### src/rtl/uart_alu_pkg.sv
// Shared definitions for the UART-ALU slice: default widths, sequencer
// state encoding and ALU opcode constants.
package uart_alu_pkg;

    localparam int unsigned NB_DATA_DEF = 8;
    localparam int unsigned NB_OP_DEF   = 6;

    typedef enum logic [2:0] {
        WAIT_A  = 3'd0,
        WAIT_OP = 3'd1,
        WAIT_B  = 3'd2,
        EXEC    = 3'd3,
        SEND    = 3'd4,
        WAIT_TX = 3'd5
    } seq_state_e;

    localparam logic [NB_OP_DEF-1:0] OP_ADD = 6'b100000;
    localparam logic [NB_OP_DEF-1:0] OP_SUB = 6'b100010;
    localparam logic [NB_OP_DEF-1:0] OP_AND = 6'b100100;
    localparam logic [NB_OP_DEF-1:0] OP_OR  = 6'b100101;
    localparam logic [NB_OP_DEF-1:0] OP_XOR = 6'b100110;
    localparam logic [NB_OP_DEF-1:0] OP_SRA = 6'b000011;
    localparam logic [NB_OP_DEF-1:0] OP_SRL = 6'b000010;
    localparam logic [NB_OP_DEF-1:0] OP_NOR = 6'b100111;

endpackage

### src/rtl/uart_alu_timeout.sv
// Inter-byte timeout counter: counts while i_run is high, restarts on
// i_clear or when idle, and flags the terminal cycle on o_expired.
module uart_alu_timeout
    import uart_alu_pkg::*;
#(
    parameter int unsigned TIMEOUT_CYCLES = 1_000_000
) (
    input  logic i_clk,
    input  logic i_rst_n,
    input  logic i_run,
    input  logic i_clear,
    output logic o_expired
);

    localparam int unsigned      CW   = $clog2(TIMEOUT_CYCLES + 1);
    localparam logic [CW-1:0]    LAST = CW'(TIMEOUT_CYCLES - 1);

    logic [CW-1:0] cnt_q, cnt_d;

    // A received byte in the terminal cycle suppresses the expiry.
    assign o_expired = i_run && !i_clear && (cnt_q == LAST);

    // Next count: hold at zero outside the wait states, restart on clear/expiry.
    always_comb begin
        cnt_d = cnt_q + CW'(1);
        if (!i_run || i_clear || o_expired) begin
            cnt_d = '0;
        end
    end

    // Counter register.
    always_ff @(posedge i_clk or negedge i_rst_n) begin
        if (!i_rst_n) begin
            cnt_q <= '0;
        end else begin
            cnt_q <= cnt_d;
        end
    end

endmodule

### src/rtl/uart_alu_sequencer.sv
// Frame sequencer: collects A, opcode, B from the UART receiver, lets the
// ALU settle for one cycle, captures the result and starts the transmitter.
// Optional inter-byte timeout is enabled by defining TIMEOUT_EN.
module uart_alu_sequencer
    import uart_alu_pkg::*;
#(
    parameter int unsigned NB_DATA        = NB_DATA_DEF,
    parameter int unsigned NB_OP          = NB_OP_DEF,
    parameter int unsigned TIMEOUT_CYCLES = 1_000_000
) (
    input  logic               i_clk,
    input  logic               i_rst_n,
    input  logic               i_rx_done,
    input  logic [NB_DATA-1:0] i_rx_data,
    output logic [NB_DATA-1:0] o_alu_a,
    output logic [NB_DATA-1:0] o_alu_b,
    output logic [NB_OP-1:0]   o_alu_op,
    input  logic [NB_DATA-1:0] i_alu_result,
    output logic               o_tx_start,
    output logic [NB_DATA-1:0] o_tx_data,
    input  logic               i_tx_done,
    output logic               o_busy,
    output logic               o_rx_drop
);

    seq_state_e         state_q, state_d;
    logic [NB_DATA-1:0] alu_a_q, alu_a_d;
    logic [NB_DATA-1:0] alu_b_q, alu_b_d;
    logic [NB_OP-1:0]   alu_op_q, alu_op_d;
    logic [NB_DATA-1:0] tx_data_q, tx_data_d;
    logic               tx_start_q, tx_start_d;
    logic               rx_drop_q, rx_drop_d;
    logic               timeout;

`ifdef TIMEOUT_EN
    uart_alu_timeout #(
        .TIMEOUT_CYCLES(TIMEOUT_CYCLES)
    ) u_timeout (
        .i_clk     (i_clk),
        .i_rst_n   (i_rst_n),
        .i_run     ((state_q == WAIT_OP) || (state_q == WAIT_B)),
        .i_clear   (i_rx_done),
        .o_expired (timeout)
    );
`else
    logic unused_timeout_cfg;
    assign unused_timeout_cfg = (TIMEOUT_CYCLES == 0);
    assign timeout            = 1'b0;
`endif

    // Next-state and register-update logic for the frame FSM.
    always_comb begin
        state_d    = state_q;
        alu_a_d    = alu_a_q;
        alu_b_d    = alu_b_q;
        alu_op_d   = alu_op_q;
        tx_data_d  = tx_data_q;
        tx_start_d = 1'b0;
        rx_drop_d  = 1'b0;
        case (state_q)
            WAIT_A: begin
                if (i_rx_done) begin
                    alu_a_d = i_rx_data;
                    state_d = WAIT_OP;
                end
            end
            WAIT_OP: begin
                if (i_rx_done) begin
                    alu_op_d = i_rx_data[NB_OP-1:0];
                    state_d  = WAIT_B;
                end else if (timeout) begin
                    alu_a_d   = '0;
                    alu_b_d   = '0;
                    rx_drop_d = 1'b1;
                    state_d   = WAIT_A;
                end
            end
            WAIT_B: begin
                if (i_rx_done) begin
                    alu_b_d = i_rx_data;
                    state_d = EXEC;
                end else if (timeout) begin
                    alu_a_d   = '0;
                    alu_b_d   = '0;
                    rx_drop_d = 1'b1;
                    state_d   = WAIT_A;
                end
            end
            EXEC: begin
                // Start pulse is registered so it coincides with SEND.
                tx_data_d  = i_alu_result;
                tx_start_d = 1'b1;
                rx_drop_d  = i_rx_done;
                state_d    = SEND;
            end
            SEND: begin
                rx_drop_d = i_rx_done;
                state_d   = WAIT_TX;
            end
            WAIT_TX: begin
                rx_drop_d = i_rx_done;
                if (i_tx_done) begin
                    state_d = WAIT_A;
                end
            end
            default: begin
                state_d = WAIT_A;
            end
        endcase
    end

    // State and output registers.
    always_ff @(posedge i_clk or negedge i_rst_n) begin
        if (!i_rst_n) begin
            state_q    <= WAIT_A;
            alu_a_q    <= '0;
            alu_b_q    <= '0;
            alu_op_q   <= '0;
            tx_data_q  <= '0;
            tx_start_q <= 1'b0;
            rx_drop_q  <= 1'b0;
        end else begin
            state_q    <= state_d;
            alu_a_q    <= alu_a_d;
            alu_b_q    <= alu_b_d;
            alu_op_q   <= alu_op_d;
            tx_data_q  <= tx_data_d;
            tx_start_q <= tx_start_d;
            rx_drop_q  <= rx_drop_d;
        end
    end

    assign o_alu_a    = alu_a_q;
    assign o_alu_b    = alu_b_q;
    assign o_alu_op   = alu_op_q;
    assign o_tx_data  = tx_data_q;
    assign o_tx_start = tx_start_q;
    assign o_rx_drop  = rx_drop_q;
    assign o_busy     = (state_q == EXEC) || (state_q == SEND) || (state_q == WAIT_TX);

endmodule

### config.mk
export PLATFORM = ihp-sg13g2
export DESIGN_NAME = uart_alu_sequencer
export DESIGN_NICKNAME = d
export VERILOG_FILES = /design/src/rtl/uart_alu_pkg.sv /design/src/rtl/uart_alu_timeout.sv /design/src/rtl/uart_alu_sequencer.sv
export SDC_FILE = /design/constraint.sdc
export NUM_CORES = 1
export LEC_CHECK = 0
export BUFFER_PORTS_ARGS = -buffer_cell sg13g2_buf_2
export CORE_ASPECT_RATIO = 0.9
export CORE_MARGIN = 35
export CORE_UTILIZATION = 44
export DETAILED_ROUTE_END_ITERATION = 7
export PLACE_DENSITY = 0.76
export SETUP_SLACK_MARGIN = 0.5
export SLEW_MARGIN = 30
export SYNTH_ARGS = -nofsm -noshare
export SYNTH_HDL_FRONTEND = slang
export SYNTH_SLANG_ARGS = --single-unit
### constraint.sdc
create_clock -name i_clk -period 0.85 [get_ports i_clk]
set_clock_uncertainty 0.05 [all_clocks]
set_input_delay 0 -clock i_clk [delete_from_list [all_inputs] [get_ports i_clk]]
set_output_delay 0 -clock i_clk [all_outputs]
set_load 0.005 [all_outputs]
After elaboration in Yosys (flattened, before gate mapping)

Index checks and enable logic that the tools add are counted.

Memories kept: 0
ROM bits: 0
Bits of input ports: 20
Register bits: 35
Memory bits (writable): 0
Bits in latches: 0
Output and inout bits: 33

$mul: 0
Shift operators: 0
Divide/modulo/power cells: 0
Mux-type cells: 8
Bitwise operators: 0
$lt $le $gt $ge: 0
Equality and inequality tests: 9
Add/sub/neg operators: 0
Reduce and logical (&&, ||, !) cells: 8

Operator list:

| cell               | count |
|---|---|
| $pmux 3 s6         | 1 |
| $mux 3             | 4 |
| $mux 8             | 1 |
| $ne 2x2->1 const B | 4 |
| $eq 3x2->1 const B | 2 |
| $eq 3x3->1 const B | 2 |
| $reduce_and 2->1   | 3 |
| $reduce_and 4->1   | 1 |
| $eq 3x1->1 const B | 1 |
| $logic_not 3->1    | 1 |
| $reduce_or 3->1    | 1 |
| $logic_or 1x1->1   | 2 |
| $mux 1             | 2 |

Longest topological paths before layout

Gate-level depths: netlist of run 1.

Depth in word-level cells: 3
Mapped depth: 4
Mapped depth without buffers: 3

Worst setup path before layout of run 1

Ideal clock, no wire load.

Kind: register to register
Start: reg state_q[1]
End: reg alu_b_q[0] (netlist: o_alu_b[0])
Library setup time: 118 ps
Cell stages (with the launch flop): 4
Data arrival time: 654 ps
Path buffers: 0
Slack: 28 ps
Path through: dfrbpq_1 nor2b_1 nand2_2 mux2_1

Word-level cells in the longest chain between the ends: 2

Ends and longest elaborated chain:

| what                              | RTL line                  | text |
|---|---|---|
| start: declaration                | uart_alu_sequencer.sv:26  | `seq_state_e state_q, state_d;` |
| start signal: assignment          | uart_alu_sequencer.sv:123 | `state_q <= state_d;` |
| $eq 3x2->1                        | uart_alu_sequencer.sv:60  | `case (state_q)` |
| $reduce_and 2->1 (no source line) | --                        |  |
| end signal: assignment            | uart_alu_sequencer.sv:125 | `alu_b_q <= alu_b_d;` |
| end: declaration                  | uart_alu_sequencer.sv:28  | `logic [NB_DATA-1:0] alu_b_q, alu_b_d;` |

Every way passes these cells.
A chain may end at the register's enable or synchronous reset.

Worst setup path in the final report of run 1

Start: reg state_q[0]
End: reg tx_data_q[2] (netlist: o_tx_data[2])

Word-level cells in the longest chain between the ends: 1

Ends and longest elaborated chain:

| what                   | RTL line                  | text |
|---|---|---|
| $eq 3x2->1             | uart_alu_sequencer.sv:60  |  |
| end signal: assignment | uart_alu_sequencer.sv:127 | `tx_data_q <= tx_data_d;` |
| end: declaration       | uart_alu_sequencer.sv:30  | `logic [NB_DATA-1:0] tx_data_q, tx_data_d;` |

Every way passes these cells.

==> results of run 1 <==
-- repair_timing --
action	CTS	global route
endpoints found under the hold margin	37	37
endpoints found under the setup margin	68	68
pin swaps	2	4
setup buffers	36	5
resized for setup	11	11
-- final timing paths --
path	startpoint	to	slack (ns)	cells after the start
max	state_q[0]	o_tx_data[2]	0.0009	5
min	i_rx_done	o_rx_drop	-0.09	2
max reg2reg	state_q[0]	o_tx_data[2]	0.0009	5
min reg2reg	o_tx_data[0]	o_tx_data[0]	0.27	1
max in group asynchronous	i_rst_n	o_tx_data[6]	0.53	2
min in group asynchronous	i_rst_n	o_tx_start	-0.03	1
-- metrics by stage --
step                      setup WS, ns  util (%)  std cells    TNS, ns  area [µm²]
after CTS                    -0.002191     66.19        201  -0.002351        3545
after detailed placement      -0.01307     56.50        149    -0.1010        3026
after global routing          -0.04859     68.67        206    -0.6480        3678
final                        0.0009086     68.67        206          0        3678
after floorplan                0.08449         -         88          0        2486
after global placement         0.02183     56.50        149          0        3026
-- state kept, by name, indices dropped and copies added (netlist names) --
register	cells
o_alu_b	8
o_alu_op	6
state_q	3
o_rx_drop	1
o_tx_start	1
o_tx_data	8
o_alu_a	8
-- metal layers --
metal	GRT usage (%)	wire length, µm	share of wire [%]	vias up
Metal4	0	0	0	0
Metal5	0	0	0	-
Metal3	7.372	3024	51	0
Metal2	8.220	2923	49	431
Metal1	-	-	-	564
-- power by group --
part | switching (mW) | internal [mW]
clock | 0.391 | 0.431
sequential | 0.244 | 3.35
combinational | 0.780 | 1.41
total | 1.41 | 5.19
-- cell usage in the layout (no fill, tap or decap), drive strengths merged --
cell      n
buf     115
dfrbpq   35
mux2     30
inv       9
nand2     5
nor2b     3
nor2      2
nand3     2
nand3b    1
o21ai     1
and2      1
a21oi     1
a22oi     1
-- layout make-up --
cell class                      instances  area share [%]
Inverter                                4          0.7400
Timing Repair Buffer                  104           28.17
Sequential cell                        35           47.02
Clock inverter                          5          0.7400
Clock buffer                           11           3.947
Multi-Input combinational cell         47           19.39
-- worst max-delay path, delay by kind of cell, from the launching register on --
kind / cells / cell delay, ns
simple gates: 1 / 0.09
flops: 1 / 0.21
buf+inv: 3 / 0.26
mux: 1 / 0.13
-- cells by family after synthesis --
family                 share of synthesized area, %
DFF                                           69.54
muxes                                         22.08
and+or+nand+nor                               5.372
buffers and inverters                         1.840
AOI/OAI and AO/OA                             1.176
==> metrics, run 1 <==
Syn Area/Cell=28.02 µm²; number of tap instances=0; #FFs+latches synth=35; f_max=1178 MHz; Final Power=roughly 6.6 mW; Max-slew headroom=92.42%; H-tree level count=3; Req. time, crit path=0.90 ns; first-pass iteration count of the detailed router=2; dominant cell type by area after synthesis=dfrbpq_1; # diodes=0; net count after synthesis=108; Cell Rows=18; Main synth FF type=dfrbpq_1; Hold Violations, Final=37; clock sinks=35; CP endpoint kind=flop; synth unique cells=16; CP cell instances=nand3b_1, buf_4, buf_8, buf_16, mux2_1; Initial Util=46.04%; Peak VDD IR=approximately 11 mV; maxcap violations=0; vias in the first global route=approximately 1100; CTS tree=built; failing checks=negative hold slack; Synth area leaders=dfrbpq_1 (70%), mux2_1 (22%), nor2b_2 (1.0%); top cells by count, synth=dfrbpq_1 (35), mux2_1 (30), inv_1 (4), nand2_1 (3); fraction of the cycle the final worst path needs=99.89%; Tot GR Track Use=3.885%; largest net degree at the start of global routing=9; # port buffers=52; I/O pin cnt=53; gp weighted congestion=0.5422; Worst-Margin Slew=0.1900 ns; Die Width=148.9 µm; max-fanout violation count=0; DRC=0; clk buf depth=2; routed wire length=5.947 mm; initial antenna violation count=0; latest clock arrival within the worst-skew pair=0.22 ns; Layout Nets=221; CTS clk-pin slew, worst paths=0.04 ns; max-slew violations=0; area of the die=0.02100 mm²; area of the multi-input gates=713.1 µm²; share of layout cells above drive strength 1=44.66%; Final Setup Violations=0; Initial DRC Count=24; Area Overhead vs Synth=49.15%; synthesized netlist cell count=88; DR vias=995; Final ANT Viol Nets=0; crit path DAT=0.90 ns; Max stage delay on crit path=0.21 ns; Seq. cell area=approximately 0.0017 mm²; Core Region=0.005356 mm²; clock root buffer=buf_4; cell with the most instances after synthesis=dfrbpq_1; Synth Cell Area=0.002466 mm²; Hold Path Class=primary input to flop; GRT Residual Overflow=0; WL/cell=28.87 µm; Seq/Total Area, Yosys=around 70%; Synth Warn #=1; status=complete, but fails checks; CP startpoint kind=flop; slowest stage cell, crit path=dfrbpq_2; Vias/cell=4.830; Leak=133.0 nW; Die Ht=approximately 140 µm; DP HPWL=4.668 mm; fill cell count=262; CTS Buf Count=9; post-layout min period=0.8491 ns; area fraction of the dominant cell type after synthesis=between 60 and 70%; CP max FO=8; Min Hold Slack=-0.09282 ns; RSZ-0062 raised after global routing=true; first-pass GRT wire length=8.496 mm; P per Cell Area=1795 mW/mm²; WS Path Type=flop to flop
Power figures use the tool's default switching activity.
==> run 2, diff against run 1 <==
Settings changed: CTS_BUF_LIST from default to sg13g2_buf_16.
==> run 2 against run 1 <==
Effect of this change:
- the flow finishes with violations (negative hold slack, negative setup slack)
- final cell count fell by 13%
- sequential share of layout area fell by 3.1 points
- utilization rose by 5.9 points
- clock power rose to 2.6 times the previous value
- critical endpoint is now o_alu_a[4]
==> metrics, run 2 (synthesis gave the netlist of run 1 again) <==
grt Metal4 use=0% (unchanged); Metal3 Use GR=7.439% (was 7.372%); fraction of the cycle the final worst path needs=100.0% (was 99.89%); Die Width=148.9 µm (unchanged); wire length on Metal4=6 µm (was 0 µm); Final ANT Viol Nets=0 (unchanged); failing checks=negative hold slack, negative setup slack (was negative hold slack); Final Power=8.229 mW (was 6.601 mW); Hold Violations, Final=10 (was 37); Tot GR Track Use=3.969% (was 3.885%); Vias/cell=5.406 (was 4.830); max-fanout violation count=0 (unchanged); Min Hold Slack=-0.01582 ns (was -0.09282 ns); crit path DAT=0.84 ns (was 0.90 ns); CP max FO=5 (was 8); status=complete, but fails checks (unchanged); PnR worst setup slack=-0.0004246 ns (was 0.0009086 ns); Peak VDD IR=5.258 mV (was 11.45 mV); post-route insts no fill=180 (was 206); placed insts=149 (unchanged); area of the die=0.02100 mm² (unchanged); DP HPWL=4.668 mm (unchanged); latest clock arrival within the worst-skew pair=0.16 ns (was 0.22 ns); WS Path Type=flop to flop (unchanged); DRC=0 (unchanged); Req. time, crit path=0.84 ns (was 0.90 ns); Max-slew headroom=93.89% (was 92.42%); I/O pin cnt=53 (unchanged); # port buffers=52 (unchanged); Leak=131.5 nW (was 133.0 nW); busiest grt layer=Metal2 (unchanged); commonest non-fill, non-tap cell in the layout=buf_2 (unchanged); WL/cell=34.61 µm (was 28.87 µm); Core Region=0.005356 mm² (unchanged); number of tap instances=0 (unchanged); first-pass iteration count of the detailed router=3 (was 2); post-layout min period=0.8504 ns (was 0.8491 ns); Seq. cell area=0.001753 mm² (was 0.001729 mm²); clk buf depth=2 (unchanged); Initial DRC Count=31 (was 24); gp weighted congestion=0.5422 (unchanged); clock sinks=35 (unchanged); Cell Rows=18 (unchanged); H-tree level count=3 (unchanged); vias in the first global route=1103 (was 1147); first-pass GRT wire length=8.568 mm (was 8.496 mm); max-slew violations=0 (unchanged); Initial Util=46.04% (unchanged); # diodes=0 (unchanged); initial antenna violation count=0 (unchanged); Die Ht=141.0 µm (unchanged); clock root buffer=buf_16 (was buf_4); DR vias=973 (was 995); CTS clk-pin slew, worst paths=0.02 ns (was 0.04 ns); Layout Nets=195 (was 221); post-place instance area=0.003026 mm² (unchanged); GR Metal2 Demand/Resource=8.517% (was 8.220%); routed wire length=6.229 mm (was 5.947 mm); CP startpoint kind=flop (unchanged); most frequent cells in the layout=buf_2 (48), mux2_1 (30), dfrbpq_2 (21) (was buf_2 (58), buf_1 (38), mux2_1 (30)); maxcap violations=0 (unchanged); CTS tree=built (unchanged); P per Cell Area=2062 mW/mm² (was 1795 mW/mm²); fill cell count=214 (was 262); Design Area, Final=0.003992 mm² (was 0.003678 mm²); register-to-register setup slack=-0.0004 ns (was 0.0009 ns); CTS Buf Count=9 (unchanged); Hold Path Class=primary input to flop (unchanged); GRT Residual Overflow=0 (unchanged); area of the multi-input gates=718.5 µm² (was 713.1 µm²); share of layout cells above drive strength 1=61.11% (was 44.66%); largest net degree at the start of global routing=9 (unchanged); Metal2 wire length=3.099 mm (was 2.923 mm); RSZ-0062 raised after global routing=true (unchanged); Metal3 wire len=3.123 mm (was 3.024 mm); Area Overhead vs Synth=61.88% (was 49.15%); f_max=1176 MHz (was 1178 MHz); Final Setup Violations=1 (was 0); CP endpoint kind=flop (unchanged); Worst-Margin Slew=0.1533 ns (was 0.1900 ns)
run 2: cell types whose count changed in the layout (fill, tap and decap cells not counted):
| cell | before | now |
|---|---|---|
| dfrbpq_1 | 27 | 14 |
| inv_2 | 0 | 1 |
| a21oi_1 | 1 | 0 |
| buf_1 | 38 | 7 |
| buf_8 | 8 | 18 |
| buf_16 | 1 | 11 |
| buf_4 | 10 | 3 |
| dfrbpq_2 | 8 | 21 |
| inv_1 | 8 | 9 |
| a21oi_2 | 0 | 1 |
| buf_2 | 58 | 48 |
run 2: final timing paths:
path                                  from           end  cells after the start
max reg2reg                     state_q[1]    o_alu_a[4]                      4
max                             state_q[1]    o_alu_a[4]                      4
min reg2reg                   o_tx_data[0]  o_tx_data[0]                      1
max in group asynchronous          i_rst_n    o_alu_a[6]                      2
min in group asynchronous          i_rst_n  o_tx_data[0]                      1
min                        i_alu_result[3]  o_tx_data[3]                      2
run 2: final cells by class:
cell class	count	area share [%]
Multi-Input combinational cell	47	18.00
Sequential cell	35	43.91
Clock inverter	7	0.9545
Timing Repair Buffer	78	26.18
Clock buffer	9	10.23
Inverter	4	0.7273
run 2: power breakdown:
| group | internal, mW | switching, mW |
|---|---|---|
| logic | 1.61 | 0.722 |
| clock network | 1.56 | 0.571 |
| registers | 3.42 | 0.349 |
run 2: metal layers:
metal | up-vias | share of wire (%)
Metal1 | 513 | -
Metal2 | 456 | 50
Metal3 | 4 | 50
Metal4 | 0 | 0.096
Metal5 | - | 0
run 2: worst max-delay path, cell delays in order, from the launching register on:
cell	delay, ns
dfrbpq_2	0.19
inv_1	0.07
nand3_1	0.12
buf_2	0.14
mux2_1	0.15
run 2: per-stage QoR:
step | hold slack [ns] | worst slack, ns | TNS [ns] | utilization, %
final | -0.01582 | -0.0004246 | -0.0004246 | 74.53
after global routing | -0.03758 | -0.04421 | -0.4466 | 74.53
after CTS | -0.03721 | 0.03538 | 0 | 68.53
after detailed placement | 0.1337 | -0.01307 | -0.1010 | 56.50
after global placement | 0.1295 | 0.02183 | 0 | 56.50
after floorplan | 0.04128 | 0.08449 | 0 | -
run 2: what timing repair did:
action,4_1_cts,5_1_grt
endpoints found under the hold margin,20,15
endpoints found under the setup margin,82,75
gates resized for setup,14,41
pin swaps,3,5
setup buffers,12,3
==> run 3, diff against run 2 <==
Settings changed: CTS_CLUSTER_DIAMETER from default to 50, GPL_TIMING_DRIVEN from default to 0, SETUP_SLACK_MARGIN 0.5 to 0.05.
==> run 3 against run 2 <==
Effect of this change:
- the flow now finishes without violations
- global-route usage barely moved
- non-clock buffer count increased by 16
- critical path depth did not move
- critical path type unchanged
- critical endpoint is now o_tx_data[1]
- largest power group unchanged
- highest routed layer unchanged
==> metrics, run 3 (synthesis gave the netlist of run 1 again) <==
status=completed (was complete, but fails checks); setup TNS=0 ns (was -0.0004246 ns); Crit Reg-Reg Startpoint=state_q[2] (was state_q[1]); most frequent cells in the layout=buf_2 (54), dfrbpq_1 (32), mux2_1 (30) (was buf_2 (48), mux2_1 (30), dfrbpq_2 (21)); Core Region=0.005356 mm² (unchanged); number of tap instances=0 (unchanged); latest clock arrival within the worst-skew pair=0.16 ns (about the same); Peak VDD IR=8.868 mV (was 5.258 mV); CP cell instances=nand3b_1, buf_2, buf_8, mux2_1 (was inv_1, nand3_1, buf_2, mux2_1); Initial Util=46.04% (unchanged); post-layout min period=0.8384 ns (was 0.8504 ns); CP startpoint kind=flop (unchanged); Die Ht=141.0 µm (unchanged); Req. time, crit path=0.84 ns (about the same); Seq. cell area=0.001720 mm² (was 0.001753 mm²); CTS Buf Count=9 (unchanged); post-route insts no fill=194 (was 180); area of the die=0.02100 mm² (unchanged); R2R cell count=4 (unchanged); maxcap violations=0 (unchanged); clk buf depth=2 (unchanged); Final Power=7.489 mW (was 8.229 mW); Max stage delay on crit path=0.19 ns (about the same); WL/cell=31.42 µm (was 34.61 µm); GRT Residual Overflow=0 (unchanged); Final Setup Violations=0 (was 1); Worst Hold Path Cells=2 (unchanged); Layout Nets=211 (was 195); Hold Path Class=primary input to flop (unchanged); P per Cell Area=1932 mW/mm² (was 2062 mW/mm²); fill cell count=219 (was 214); max-slew violations=0 (unchanged); H-tree level count=3 (unchanged); DP HPWL=4.557 mm (was 4.668 mm); Metal3 wire len=3.009 mm (was 3.123 mm); largest net degree at the start of global routing=9 (unchanged); slowest stage cell, crit path=dfrbpq_2 (unchanged); Final ANT Viol Nets=0 (unchanged); buffers plus inverters on the worst setup path=2 (unchanged); Hold Violations, Final=0 (was 10); DR vias=1003 (was 973); area of the multi-input gates=709.4 µm² (was 718.5 µm²); Worst-Margin Slew=0.2147 ns (was 0.1533 ns); clock root buffer=buf_16 (unchanged); f_max=1193 MHz (was 1176 MHz); Metal2 wire length=3.056 mm (was 3.099 mm); gp weighted congestion=0.5848 (was 0.5422); Vias/cell=5.170 (was 5.406); commonest non-fill, non-tap cell in the layout=buf_2 (unchanged); wire length on Metal4=29 µm (was 6 µm); max-fanout violation count=0 (unchanged); Max-slew headroom=91.44% (was 93.89%); CTS tree=built (unchanged); WHS Endpoint=o_alu_b[4] (was o_tx_data[3]); vias in the first global route=1082 (was 1103); share of layout cells above drive strength 1=39.18% (was 61.11%); first-pass GRT wire length=8.524 mm (was 8.568 mm); CTS clk-pin slew, worst paths=0.02 ns (about the same); initial antenna violation count=0 (unchanged); clock sinks=35 (unchanged); # diodes=0 (unchanged); RSZ-0062 raised after global routing=true (unchanged); Hold Crit Start=i_rx_data[4] (was i_alu_result[3]); Leak=133.3 nW (was 131.5 nW); crit path DAT=0.83 ns (was 0.84 ns); DRC=0 (unchanged); first-pass iteration count of the detailed router=4 (was 3); CP endpoint kind=flop (unchanged); Worst R2R End=o_tx_data[1] (was o_alu_a[4]); Crit path max-delay family=buffers and inverters (unchanged); routed wire length=6.095 mm (was 6.229 mm); WS Path Type=flop to flop (unchanged); Initial DRC Count=29 (was 31); CP max FO=8 (was 5); placed insts=147 (was 149); Cell Rows=18 (unchanged); Tot GR Track Use=3.965% (was 3.969%); I/O pin cnt=53 (unchanged); Area Overhead vs Synth=57.17% (was 61.88%); fraction of the cycle the final worst path needs=98.64% (was 100.0%); register-to-register setup slack=0.01 ns (was -0.0004 ns); Die Width=148.9 µm (unchanged); # port buffers=52 (unchanged)
==> run 3: cell types whose count changed in the layout (fill, tap and decap cells not counted), moves of 2 or more <==
cell	previous run	this run
buf_16	11	9
buf_2	48	54
buf_8	18	3
dlygate4sd3_1	0	16
buf_1	7	19
dfrbpq_2	21	3
dfrbpq_1	14	32
==> run 3: worst max path at each step <==
| stage | from | end | slack, ns | depth (start not counted) |
|---|---|---|---|---|
| after global placement | state_q[1] | o_alu_b[5] | -0.04 | 3 |
| final | state_q[2] | o_tx_data[1] | 0.01 | 4 |
| after global routing | state_q[2] | o_tx_data[1] | -0.03 | 4 |
| after detailed placement | state_q[2] | o_tx_data[1] | -0.17 | 4 |
| after floorplan | state_q[2] | o_alu_a[0] | 0.06 | 4 |
| after CTS | state_q[0] | o_tx_data[1] | 0.05 | 4 |
==> run 3: repair_timing <==
| action | 4_1_cts | 5_1_grt |
|---|---|---|
| cloned | 0 | 0 |
| hold buffers | 16 | 0 |
| hold endpoints to repair | 26 | 0 |
| setup buffers | 13 | 4 |
| endpoints found under the setup margin | 30 | 32 |
| pin swaps | 0 | 1 |
| gates resized for setup | 6 | 2 |
==> run 3: layer usage <==
layer,track usage (%),part of all wire [%]
Metal5,0,0
Metal3,7.136,49
Metal4,0,0.48
Metal2,8.879,50
==> run 3: area by class of cell <==
class / count / share of cell area [%]
sequential: 35 / 44.38
inverter: 4 / 0.5618
timing repair buffer: 92 / 24.91
clock inverter: 5 / 0.7022
buffer: 2 / 0.6086
multi-input combinational: 47 / 18.31
clock buffer: 9 / 10.53
==> run 3: through the flow <==
| step | instance area (µm²) | hold WS, ns | util [%] | setup WS, ns |
|---|---|---|---|---|
| floorplan | 2469 | 0.03654 | - | 0.05759 |
| global placement | 2941 | 0.1239 | 54.91 | -0.03610 |
| detailed placement | 2992 | 0.1306 | 55.86 | -0.1679 |
| CTS | 3836 | 0.004076 | 71.61 | 0.04896 |
| global route | 3876 | 0.006618 | 72.36 | -0.03317 |
| finish | 3876 | 0.009007 | 72.36 | 0.01156 |
==> run 3: power breakdown <==
part / total (mW) / internal (mW) / switching [mW]
combinational: 1.77 / 1.11 / 0.663
sequential: 3.61 / 3.34 / 0.270
clock: 2.11 / 1.55 / 0.559
==> run 3: worst reg2reg max path: stages (launching register included) <==
cell      delay, ns
dfrbpq_2       0.19
nand3b_1       0.14
buf_2          0.12
buf_8          0.09
mux2_1         0.13
